**src/rtl/ahb_slave_decoder.sv**
```systemverilog
// AHB-Lite address decoder and response mux for the DES (S0), config (S1) and default slaves.
// A stall watchdog ends a hung data phase with a forced two-cycle ERROR response.
module ahb_slave_decoder #(
  parameter logic [31:0] S0_BASE        = 32'h0000_0000,
  parameter logic [31:0] S0_MASK        = 32'hFFFF_F000,
  parameter logic [31:0] S1_BASE        = 32'h0000_1000,
  parameter logic [31:0] S1_MASK        = 32'hFFFF_FF00,
  parameter int unsigned TIMEOUT_CYCLES = 256
) (
  input  logic        HCLK,
  input  logic        HRESET,
  input  logic [31:0] HADDR,
  input  logic [1:0]  HTRANS,
  input  logic        HREADYOUT_S0,
  input  logic        HREADYOUT_S1,
  input  logic        HREADYOUT_DEF,
  input  logic        HRESP_S0,
  input  logic        HRESP_S1,
  input  logic        HRESP_DEF,
  input  logic [63:0] HRDATA_S0,
  input  logic [63:0] HRDATA_S1,
  input  logic [63:0] HRDATA_DEF,
  output logic        HSEL_S0,
  output logic        HSEL_S1,
  output logic        HSEL_DEF,
  output logic        HREADY,
  output logic        HRESP,
  output logic [63:0] HRDATA,
  output logic        TIMEOUT
);

  typedef enum logic [1:0] {DSEL_NONE, DSEL_S0, DSEL_S1, DSEL_DEF} dsel_t;
  typedef enum logic [1:0] {ST_NORMAL, ST_ERR1, ST_ERR2} state_t;

  localparam logic [15:0] LP_TC_M1 = 16'(TIMEOUT_CYCLES - 1);

  dsel_t       r_dsel;
  state_t      r_state;
  logic [15:0] r_cnt;
  logic        r_timeout;

  logic        w_hit0;
  logic        w_hit1;
  dsel_t       w_dec;
  logic        w_sel_rdy;
  logic        w_sel_resp;
  logic [63:0] w_sel_data;
  logic        w_hready;

  // Priority S0 > S1 > DEF, so overlapping regions resolve to S0.
  assign w_hit0   = ((HADDR & S0_MASK) == S0_BASE);
  assign w_hit1   = ((HADDR & S1_MASK) == S1_BASE);
  assign HSEL_S0  = w_hit0;
  assign HSEL_S1  = !w_hit0 && w_hit1;
  assign HSEL_DEF = !w_hit0 && !w_hit1;

  always_comb begin
    w_dec = DSEL_DEF;
    if (w_hit0)      w_dec = DSEL_S0;
    else if (w_hit1) w_dec = DSEL_S1;
  end

  always_comb begin
    w_sel_rdy  = 1'b1;
    w_sel_resp = 1'b0;
    w_sel_data = '0;
    case (r_dsel)
      DSEL_S0: begin
        w_sel_rdy  = HREADYOUT_S0;
        w_sel_resp = HRESP_S0;
        w_sel_data = HRDATA_S0;
      end
      DSEL_S1: begin
        w_sel_rdy  = HREADYOUT_S1;
        w_sel_resp = HRESP_S1;
        w_sel_data = HRDATA_S1;
      end
      DSEL_DEF: begin
        w_sel_rdy  = HREADYOUT_DEF;
        w_sel_resp = HRESP_DEF;
        w_sel_data = HRDATA_DEF;
      end
      default: ;
    endcase
  end

  // During the forced error the hung slave's outputs are ignored entirely.
  always_comb begin
    w_hready = w_sel_rdy;
    HRESP    = w_sel_resp;
    HRDATA   = w_sel_data;
    case (r_state)
      ST_ERR1: begin
        w_hready = 1'b0;
        HRESP    = 1'b1;
        HRDATA   = '0;
      end
      ST_ERR2: begin
        w_hready = 1'b1;
        HRESP    = 1'b1;
        HRDATA   = '0;
      end
      default: ;
    endcase
  end

  assign HREADY  = w_hready;
  assign TIMEOUT = r_timeout;

  always_ff @(posedge HCLK or negedge HRESET) begin
    if (!HRESET) begin
      r_dsel    <= DSEL_NONE;
      r_state   <= ST_NORMAL;
      r_cnt     <= '0;
      r_timeout <= 1'b0;
    end else begin
      case (r_state)
        ST_NORMAL: begin
          if ((r_dsel != DSEL_NONE) && !w_sel_rdy) begin
            if (r_cnt == LP_TC_M1) begin
              r_state   <= ST_ERR1;
              r_timeout <= 1'b1;
              r_cnt     <= '0;
            end else if (r_cnt != 16'hFFFF) begin
              r_cnt <= r_cnt + 16'd1;
            end
          end else begin
            r_cnt <= '0;
          end
        end
        ST_ERR1: r_state <= ST_ERR2;
        ST_ERR2: begin
          r_state <= ST_NORMAL;
          r_cnt   <= '0;
        end
        default: r_state <= ST_NORMAL;
      endcase
      if (w_hready) r_dsel <= HTRANS[1] ? w_dec : DSEL_NONE;
    end
  end

endmodule
```
**config.mk**
```make
export PLATFORM = asap7
export DESIGN_NAME = ahb_slave_decoder
export DESIGN_NICKNAME = d
export VERILOG_FILES = /design/src/rtl/ahb_slave_decoder.sv
export SDC_FILE = /design/constraint.sdc
export NUM_CORES = 1
export LEC_CHECK = 0
export ABC_CLOCK_PERIOD_IN_PS = 625
export BUFFER_PORTS_ARGS = -buffer_cell BUFx2_ASAP7_75t_R
export CAP_MARGIN = 20
export CORE_MARGIN = 1.2
export CORE_UTILIZATION = 40
export CORNER = BC
export DETAILED_ROUTE_END_ITERATION = 10
export GPL_ROUTABILITY_DRIVEN = 0
export MAX_ROUTING_LAYER = M5
export PLACE_DENSITY = 0.82
export SYNTH_ARGS = -nofsm -noshare
export SYNTH_HDL_FRONTEND = slang
export SYNTH_SLANG_ARGS = --single-unit
export TNS_END_PERCENT = 100
```
**constraint.sdc**
```tcl
# times in ps, capacitances in fF
create_clock -name HCLK -period 625 [get_ports HCLK]
set_input_delay 187.5 -clock HCLK [delete_from_list [all_inputs] [get_ports HCLK]]
set_output_delay 187.5 -clock HCLK [all_outputs]
set_load 2 [all_outputs]
```
==> results.py, run 1 <==
metrics = {
    "cells_and_area": {
        "nets": 953,
        "drive_gt1_frac": 0.643,
        "final_cells": 796,
        "multi_input_area_um2": 35.9,
        "regArea_um2": 7.96,
        "n_antenna_cell": 0,
        "area_growth_pct": 46.7,
        "fillers": 597,
    },
    "power": {
        "p_leak_uw": 0.0415,
        "vdd_ir_drop_max_v": 0.00476,
        "power_frac_seq": 0.069,
        "p_sw_frac": 0.424,
        "p_per_area_nw_per_um2": 10500,
        "switchingPower_uw": 312,
        "p_int_uw": 425,
        "combinationalPowerShare": 0.879,
        "power_uw": 737,
        "clkPwrFrac": 0.052,
    },
    "clock_network": {
        "htreeDepth": 1,
        "clkSinkCount": 21,
        "postCtsHoldBufs": 0,
        "cts.reportedPaths.clkPinSlew_ps": 18,
        "cts_buffer_depth": 2,
        "cts_setup_buffers": 0,
        "cts_root_buf": "BUFx4",
        "cts_tree": "done",
        "numCtsBuffers": 3,
        "cts.repair.resized": 0,
        "clock_latency_ps": 40,
    },
    "routing": {
        "ant_nets": 0,
        "drc": 0,
        "dr_wl_m3_um": 783,
        "post_drt_via_cell_ratio": 6.86,
        "wirelength_um": 1810,
        "route.m4.wl_um": 237,
        "vias": 5457,
        "drtIter0Drc": 86,
        "wl_m2_um": 625,
        "first_pass_iters": 4,
        "wire_per_inst_um": 2.28,
        "highest_layer": "M5",
    },
    "run": {
        "drv_cap": 0,
    },
    "setup_path": {
        "slowest_stage": "OR5x1",
        "worstPathCellList": "BUFx2, OR4x1, OR5x1, OR5x1, OR3x1, AND2x2, BUFx2",
        "cp-start-kind": "primary input",
        "required_ps": 438,
        "path_max_fanout": 3,
        "reg2reg_slack_ps": 351,
        "cp.arrival_ps": 349,
        "endpoint_kind": "primary output",
        "crit_buf_inv": 2,
        "setup.worst_path.class": "in -> out",
        "slowest_delay_ps": 35,
        "crit_family": "simple AND/OR/NAND/NOR gates",
    },
    "die": {
        "dieArea_um2": 178,
        "core_um2": 114,
        "die_h_um": 13.3,
        "io_pins": 304,
        "initial_utilization": 0.418,
        "die_w_um": 13.3,
        "placementRows": 39,
    },
    "grt": {
        "grt_pass1_wl_um": 2720,
        "grt_overflow": 0,
        "grt_max_degree": 68,
        "grt_pass1_vias": 5148,
        "grt_util_all_layers": 0.152,
    },
    "synthesis": {
        "seq_area_frac_synth": 0.167,
        "yosys_warnings": 1,
        "synth-seq-cells": 21,
        "syn_area_per_cell_um2": 0.110,
        "yosys.area_share.simple": 0.340,
        "synth_comb_area_leader": "compound AO/OA/AOI/OAI gates",
        "yosysTopAreaCellShare": 0.253,
        "synthTopCellsByArea": "AND2x2 25%, AO22x1 18%, DFFASRHQNx1 17%",
        "synth_cells": 436,
        "synthAdderAreaFrac": 0,
        "synth-xor-area-share": 0,
        "yosysTopAreaCell": "AND2x2",
        "synth_compound_area_frac": 0.412,
        "netlist_area_um2": 47.8,
        "synth_cell_type_count": 28,
    },
    "placed_design": {
        "dp_hpwl_um": 1470,
        "place_ws_ps": 88.7,
        "placed_cells": 792,
        "io_buffers": 294,
    },
    "sta": {
        "min_period_over_period": 0.859,
        "finalSetupViolations": 0,
        "drv_slew": 0,
        "fin_skew_ps": 2.43,
        "whs_ps": 46.8,
        "finalHoldViolations": 0,
        "fin_tns_setup_ps": 0,
        "tightest_slew_ps": 160,
        "fmax_mhz": 1860,
        "fin_crit_ps": 537,
        "rsz0062_at_grt": "no",
        "fin_ws_ps": 88.2,
        "slew_headroom": 0.501,
    },
    "run_status": {
        "status": "completed",
    },
    "worst_hold_path": {
        "hp-class": "reg -> reg",
    },
}
flip-flops by register name, summed over array words and instances (netlist names):
signal,cells
r_state,2
TIMEOUT,1
r_dsel,2
r_cnt,16
Yosys cell counts (all sizes together):
master and count:
AO221 2, AND3 1, OA21 9, NOR2 4
OR3 8, OR4 9, BUF 40, AOI21 2
AOI211 3, OR5 5, DFFASRHQN 21, AO22 67
AO21 83, AO211 2, AND2 138, AND4 3
INV 16, OR2 6, TIEHI 1, NAND2 5
OAI21 10, AND5 1
through the flow:
| stage | util | cell area, um2 |
|---|---|---|
| floorplan | - | 48.7 |
| global placement | 0.608 | 69.5 |
| detailed placement | 0.608 | 69.5 |
| CTS | 0.613 | 70.1 |
| global route | 0.613 | 70.1 |
| finish | 0.613 | 70.1 |
routing by layer:
layer | GRT usage | vias up
M7 | - | -
M6 | - | 0
M5 | 0.0618 | 0
M4 | 0.0466 | 151
M3 | 0.214 | 517
M2 | 0.252 | 2691
M1 | - | 2098
power by group through the flow:
stage / Sequential, uW / Combinational [uW] / Clock [uW]
final: 50.7 / 648 / 38.4
after global routing: 51.2 / 676 / 40.3
after CTS: 50.7 / 646 / 38.8
after detailed placement: 51.6 / 645 / 0
after global placement: 51.2 / 638 / 0
after floorplan: 49.7 / 496 / 0
layout make-up:
| cell class | instances | share of cell area |
|---|---|---|
| flip-flops and latches | 21 | 0.114 |
| multi-input cells | 358 | 0.512 |
| tie cells | 21 | 0.0131 |
| repair buffers | 298 | 0.311 |
| well taps | 78 | 0.0325 |
| inverters | 16 | 0.00999 |
| clock buffers | 4 | 0.00770 |
placed cells by master, fill, tap and decap left out, types with 2 or more instances in the layout:
cell type and count:
BUFx2 294, AND2x2 138, AO21x1 82, AO22x1 67, DFFASRHQNx1 21, TIEHIx1 21, INVx1 16, OAI21x1 10
OA21x2 9, OR4x1 8, OR3x1 7, OR2x2 6, OR5x1 5, NAND2x1 5, BUFx3 4, AND4x1 3
AOI211x1 3, BUFx4 3, NOR2x1 2, AO211x2 2, AOI21x1 2, AO221x1 2, NOR2x2 2
worst paths after layout:
path	end	startpoint	depth (start not counted)
setup / recovery	HSEL_DEF	HADDR[18]	7
hold / removal	TIMEOUT$_DFFE_PN0P_	TIMEOUT$_DFFE_PN0P_	2
setup reg to reg	r_cnt[15]$_DFFE_PN0P_	r_dsel[0]$_DFFE_PN0P_	7
hold reg to reg	TIMEOUT$_DFFE_PN0P_	TIMEOUT$_DFFE_PN0P_	2
max in group asynchronous	r_cnt[11]$_DFFE_PN0P_	HRESET	1
min in group asynchronous	r_cnt[2]$_DFFE_PN0P_	HRESET	1
worst min-delay path, delay by kind of cell (launching register included):
kind | cells | cell delay (ps)
compound gates | 1 | 13
flops | 1 | 39
buf+inv | 1 | 8
kinds of logic (layout without fill, tap and decap cells):
kind of cell / Yosys count / in the layout
other: 1 / 21
DFF: 21 / 21
buffers and inverters: 56 / 318
AOI/OAI and AO/OA: 178 / 178
and+or+nand+nor: 180 / 180
Power figures use the tool's default switching activity.
==> inputs of run 2 (changes only) <==
==> config.mk (replaced) <==
export PLATFORM = asap7
export DESIGN_NAME = ahb_slave_decoder
export DESIGN_NICKNAME = d
export VERILOG_FILES = /design/src/rtl/ahb_slave_decoder.sv
export SDC_FILE = /design/constraint.sdc
export NUM_CORES = 1
export LEC_CHECK = 0
export CAP_MARGIN = 10
export CORE_MARGIN = 1.2
export CORE_UTILIZATION = 40
export CORNER = BC
export DETAILED_ROUTE_END_ITERATION = 10
export DONT_BUFFER_PORTS = 1
export GPL_ROUTABILITY_DRIVEN = 0
export MAX_ROUTING_LAYER = M5
export PLACE_DENSITY = 0.59
export SYNTH_ARGS = -nofsm -noshare
export SYNTH_HDL_FRONTEND = slang
export SYNTH_SLANG_ARGS = --single-unit
export TNS_END_PERCENT = 100
==> run 2 against run 1 <==
Routed wire length is 17% lower. Cell area is 31% lower. Die area stayed put. First-iteration DRC count is 36% higher. Sequential share of layout area is 5.0 points higher. Sequential power hardly changed. Worst setup slack better by 21 ps. Critical endpoint unchanged.
==> results.py, run 2 (synthesized netlist as in run 1, its figures left out) <==
metrics = {
    "routing": {
        "ant_nets": 0,
        "post_drt_via_cell_ratio": 8.41,
        "wire_per_inst_um": 3.00,
        "vias": 4220,
        "wl_m2_um": 530,
        "dr_wl_m3_um": 601,
        "wirelength_um": 1500,
        "route.m4.wl_um": 223,
        "first_pass_iters": 4,
        "drtIter0Drc": 117,
        "highest_layer": "M5",
        "drc": 0,
    },
    "cells_and_area": {
        "final_util": 0.426,
        "fillers": 603,
        "top_regs": "r_cnt x16, r_dsel x2, r_state x2",
        "n_antenna_cell": 0,
        "drive_gt1_frac": 0.396,
        "nets": 659,
        "final_cell_mix": "138 x AND2x2, 82 x AO21x1, 67 x AO22x1",
        "area_growth_pct": 1.83,
        "top_register": "r_cnt",
        "largest_register_ffs": 16,
        "final_common_cell": "AND2x2",
    },
    "sta": {
        "fmax_mhz": 1940,
        "min_period_over_period": 0.825,
        "tightest_slew_ps": 192,
        "finalSetupViolations": 0,
        "finalHoldViolations": 0,
        "fin_skew_ps": 2.08,
        "drv_slew": 0,
        "rsz0062_at_grt": "no",
        "fin_tns_setup_ps": 0,
        "fin_crit_ps": 515,
        "slew_headroom": 0.401,
    },
    "die": {
        "die_w_um": 13.3,
        "initial_utilization": 0.418,
        "dieArea_um2": 178,
        "placementRows": 39,
        "io_pins": 304,
        "core_um2": 114,
        "die_h_um": 13.3,
    },
    "run": {
        "drv_cap": 0,
    },
    "grt": {
        "grt_pass1_vias": 3919,
        "grt_pass1_wl_um": 2190,
        "grt_max_degree": 68,
        "grt_util_all_layers": 0.123,
        "grt_overflow": 0,
    },
    "setup_path": {
        "slowest_delay_ps": 36,
        "timing.rr.start": "r_dsel[0]$_DFFE_PN0P_",
        "slowest_stage": "OR5x1",
        "crit_buf_inv": 0,
        "crit_family": "simple AND/OR/NAND/NOR gates",
        "cp.arrival_ps": 328,
        "cp-start-kind": "primary input",
        "startpoint": "HADDR[13]",
        "worstPathCellList": "OR4x1, OR5x1, OR5x1, OR3x1, AND2x2",
        "endpoint_kind": "primary output",
        "path_max_fanout": 3,
        "crit_path_frequent_cell": "OR5x1",
        "setup.worst_path.class": "in -> out",
        "reg2reg_slack_ps": 279,
        "required_ps": 438,
    },
    "worst_hold_path": {
        "hp-class": "reg -> reg",
        "hp-start": "r_state[1]$_DFFE_PN0P_",
    },
    "clock_network": {
        "cts_tree": "done",
        "numCtsBuffers": 3,
        "cts_root_buf": "BUFx4",
        "cts.reportedPaths.clkPinSlew_ps": 18,
        "cts_setup_buffers": 0,
        "htreeDepth": 1,
        "postCtsHoldBufs": 0,
        "clkSinkCount": 21,
        "clock_latency_ps": 39,
        "cts_buffer_depth": 2,
        "cts.repair.resized": 0,
    },
    "power": {
        "power_uw": 606,
        "vdd_ir_drop_max_v": 0.00364,
        "p_leak_uw": 0.0285,
        "p_per_area_nw_per_um2": 12400,
    },
    "placed_design": {
        "io_buffers": 0,
        "dp_hpwl_um": 1220,
    },
    "run_status": {
        "status": "completed",
    },
}
==> run 2: cell types whose count changed in the layout (fill, tap and decap cells not counted), sizes merged <==
cell | before | now
BUF | 302 | 8
==> run 2: path summary, 6_finish.rpt <==
check                                          to  cells past startpoint
hold / removal             r_state[1]$_DFFE_PN0P_                      1
max in group asynchronous   r_cnt[13]$_DFFE_PN0P_                      0
setup reg to reg            r_cnt[15]$_DFFE_PN0P_                      7
setup / recovery                         HSEL_DEF                      5
hold reg to reg            r_state[1]$_DFFE_PN0P_                      1
min in group asynchronous    r_cnt[8]$_DFFE_PN0P_                      0
==> run 2: routing by layer <==
metal,vias up,GRT usage
M2,2125,0.207
M7,-,-
M6,0,-
M5,0,0.0550
M3,441,0.161
M4,144,0.0484
M1,1510,-
==> run 2: cell type report <==
class | count | area, um2 | area share
Timing Repair Buffer | 4 | 0.350 | 0.00719
Multi-Input combinational cell | 358 | 35.9 | 0.738
Inverter | 16 | 0.700 | 0.0144
Clock buffer | 4 | 0.539 | 0.0111
Tap cell | 78 | 2.27 | 0.0467
Sequential cell | 21 | 7.96 | 0.164
Tie cell | 21 | 0.919 | 0.0189
==> run 2: through the flow <==
step                      hold slack (ps)  area (um2)  worst slack [ps]  cells
after global routing                 50.9        48.7               108    502
after CTS                            47.8        48.7               110    502
after detailed placement             47.4        48.1               111    498
after floorplan                      46.1        48.7               117    456
after global placement               47.5        48.1               111    498
final                                47.7        48.7               110    502
==> run 2: power by group <==
group | switching [uW] | internal (uW) | total, uW | leakage, uW
Combinational | 253 | 264 | 517 | 0.0259
Clock | 15.9 | 22.3 | 38.2 | 0.000457
Sequential | 8.15 | 42.3 | 50.4 | 0.00216
Total | 277 | 328 | 606 | 0.0285
==> run 2: worst register-to-register path, stage delays in order (launching register included) <==
cell	delay, ps
DFFASRHQNx1	44
INVx1	63
BUFx3	59
AO211x2	54
AOI211x1	29
AO21x2	43
OR4x1	32
NAND2x1	9
==> inputs of run 3 (changes only) <==
--- a/config.mk
+++ b/config.mk
@@ -13,7 +13,7 @@
 export DONT_BUFFER_PORTS = 1
 export GPL_ROUTABILITY_DRIVEN = 0
 export MAX_ROUTING_LAYER = M5
-export PLACE_DENSITY = 0.59
+export PLACE_DENSITY = 0.61
 export SYNTH_ARGS = -nofsm -noshare
 export SYNTH_HDL_FRONTEND = slang
 export SYNTH_SLANG_ARGS = --single-unit
==> constraint.sdc (replaced) <==
# times in ps, capacitances in fF
create_clock -name HCLK -period 455 [get_ports HCLK]
set_input_delay 136.5 -clock HCLK [delete_from_list [all_inputs] [get_ports HCLK]]
set_output_delay 136.5 -clock HCLK [all_outputs]
set_load 2 [all_outputs]
==> run 3 against run 2 <==
Combinational power up 37%. First-iteration DRC count down 36%. Core utilization up 0.076 points. Clock skew up 0.13 ps. Critical path type unchanged. Critical path depth unchanged. Largest power group unchanged. Non-clock buffer count up 1. Clock-buffer cell count unchanged. Sequential power up 37%.
==> results.py, run 3 (synthesized netlist as in run 1, its figures left out) <==
metrics = {
    "cells_and_area": {
        "largest_register_ffs": 16,
        "area_growth_pct": 2.01,
        "fillers": 567,
        "n_antenna_cell": 0,
        "nets": 660,
        "drive_gt1_frac": 0.398,
        "top_register": "r_cnt",
        "final_cell_mix": "138 x AND2x2, 82 x AO21x1, 67 x AO22x1",
        "final_common_cell": "AND2x2",
        "top_regs": "r_cnt x16, r_dsel x2, r_state x2",
    },
    "worst_hold_path": {
        "hp-class": "reg -> reg",
    },
    "setup_path": {
        "crit_buf_inv": 0,
        "required_ps": 319,
        "path_max_fanout": 3,
        "slowest_delay_ps": 35,
        "worstPathCellList": "OR4x1, OR5x1, OR5x1, OR3x1, AND2x2",
        "setup.worst_path.class": "in -> out",
        "cp-start-kind": "primary input",
        "slowest_stage": "OR5x1",
        "endpoint_kind": "primary output",
        "crit_family": "simple AND/OR/NAND/NOR gates",
        "crit_path_frequent_cell": "OR5x1",
        "cp.arrival_ps": 274,
    },
    "clock_network": {
        "clock_latency_ps": 39,
        "cts.reportedPaths.clkPinSlew_ps": 17,
        "htreeDepth": 1,
        "cts.repair.resized": 0,
        "cts_setup_buffers": 0,
        "cts_root_buf": "BUFx4",
        "clkSinkCount": 21,
        "cts_buffer_depth": 2,
        "postCtsHoldBufs": 0,
        "cts_tree": "done",
        "numCtsBuffers": 3,
    },
    "run": {
        "drv_cap": 0,
    },
    "routing": {
        "ant_nets": 0,
        "post_drt_via_cell_ratio": 8.33,
        "first_pass_iters": 4,
        "wirelength_um": 1470,
        "drtIter0Drc": 75,
        "drc": 0,
        "vias": 4188,
        "wire_per_inst_um": 2.92,
    },
    "die": {
        "placementRows": 39,
        "dieArea_um2": 178,
        "die_w_um": 13.3,
        "die_h_um": 13.3,
        "core_um2": 114,
        "io_pins": 304,
        "initial_utilization": 0.418,
    },
    "sta": {
        "fin_tns_setup_ps": 0,
        "rsz0062_at_grt": "no",
        "fmax_mhz": 2430,
        "slew_headroom": 0.423,
        "fin_skew_ps": 2.21,
        "fin_ws_ps": 44.2,
        "finalSetupViolations": 0,
        "tightest_slew_ps": 185,
        "drv_slew": 0,
        "finalHoldViolations": 0,
        "min_period_over_period": 0.903,
        "fin_crit_ps": 411,
    },
    "placed_design": {
        "io_buffers": 0,
        "dp_hpwl_um": 1200,
        "place_ws_ps": 44.6,
    },
    "run_status": {
        "status": "completed",
    },
    "grt": {
        "grt_pass1_wl_um": 2130,
        "grt_pass1_vias": 3855,
        "grt_overflow": 0,
        "grt_util_all_layers": 0.119,
        "grt_max_degree": 68,
    },
    "power": {
        "p_per_area_nw_per_um2": 17000,
        "power_uw": 830,
        "p_leak_uw": 0.0287,
        "vdd_ir_drop_max_v": 0.00488,
    },
}
==> run 3: cell count changes in the layout (fill, tap and decap cells not counted) <==
cell   before  now
BUFx3       4    5
==> run 3: path summary, 6_finish.rpt <==
check / from / to / slack, ps / depth (start not counted)
worst min register to register: r_state[1]$_DFFE_PN0P_ / r_state[1]$_DFFE_PN0P_ / 50 / 1
min in group asynchronous: HRESET / r_cnt[1]$_DFFE_PN0P_ / 76 / 0
max in group asynchronous: HRESET / r_cnt[15]$_DFFE_PN0P_ / 366 / 0
worst max-delay path: HADDR[13] / HSEL_DEF / 44 / 5
worst min-delay path: r_state[1]$_DFFE_PN0P_ / r_state[1]$_DFFE_PN0P_ / 50 / 1
worst max register to register: r_dsel[0]$_DFFE_PN0P_ / r_cnt[15]$_DFFE_PN0P_ / 184 / 7
==> run 3: cell type report <==
class | count | area, um2 | area share
Multi-Input combinational cell | 358 | 35.9 | 0.737
Sequential cell | 21 | 7.96 | 0.163
Tap cell | 78 | 2.27 | 0.0467
Tie cell | 21 | 0.919 | 0.0188
Inverter | 16 | 0.700 | 0.0144
Clock buffer | 4 | 0.539 | 0.0111
Timing Repair Buffer | 5 | 0.437 | 0.00897
==> run 3: report_power, final <==
| part | internal, uW | switching (uW) | total [uW] | leakage (uW) |
|---|---|---|---|---|
| registers | 58.1 | 11.1 | 69.2 | 0.00216 |
| logic | 361 | 348 | 709 | 0.0260 |
| clock network | 30.6 | 21.9 | 52.5 | 0.000457 |
| total | 450 | 381 | 830 | 0.0287 |
==> run 3: metrics by stage <==
| step | util | hold WS [ps] | cells | instance area (um2) |
|---|---|---|---|---|
| final | 0.426 | 50.0 | 503 | 48.7 |
| after global routing | 0.426 | 52.2 | 503 | 48.7 |
| after CTS | 0.426 | 50.7 | 503 | 48.7 |
| after detailed placement | 0.422 | 48.9 | 499 | 48.2 |
| after global placement | 0.422 | 48.0 | 499 | 48.2 |
| after floorplan | - | 46.1 | 456 | 48.7 |
==> run 3: metal layers <==
metal,track usage,vias to the layer above,wire [um]
M1,-,1512,-
M2,0.201,2122,516
M3,0.156,413,604
M4,0.0430,141,211
M5,0.0516,0,139
M6,-,0,0
M7,-,-,0
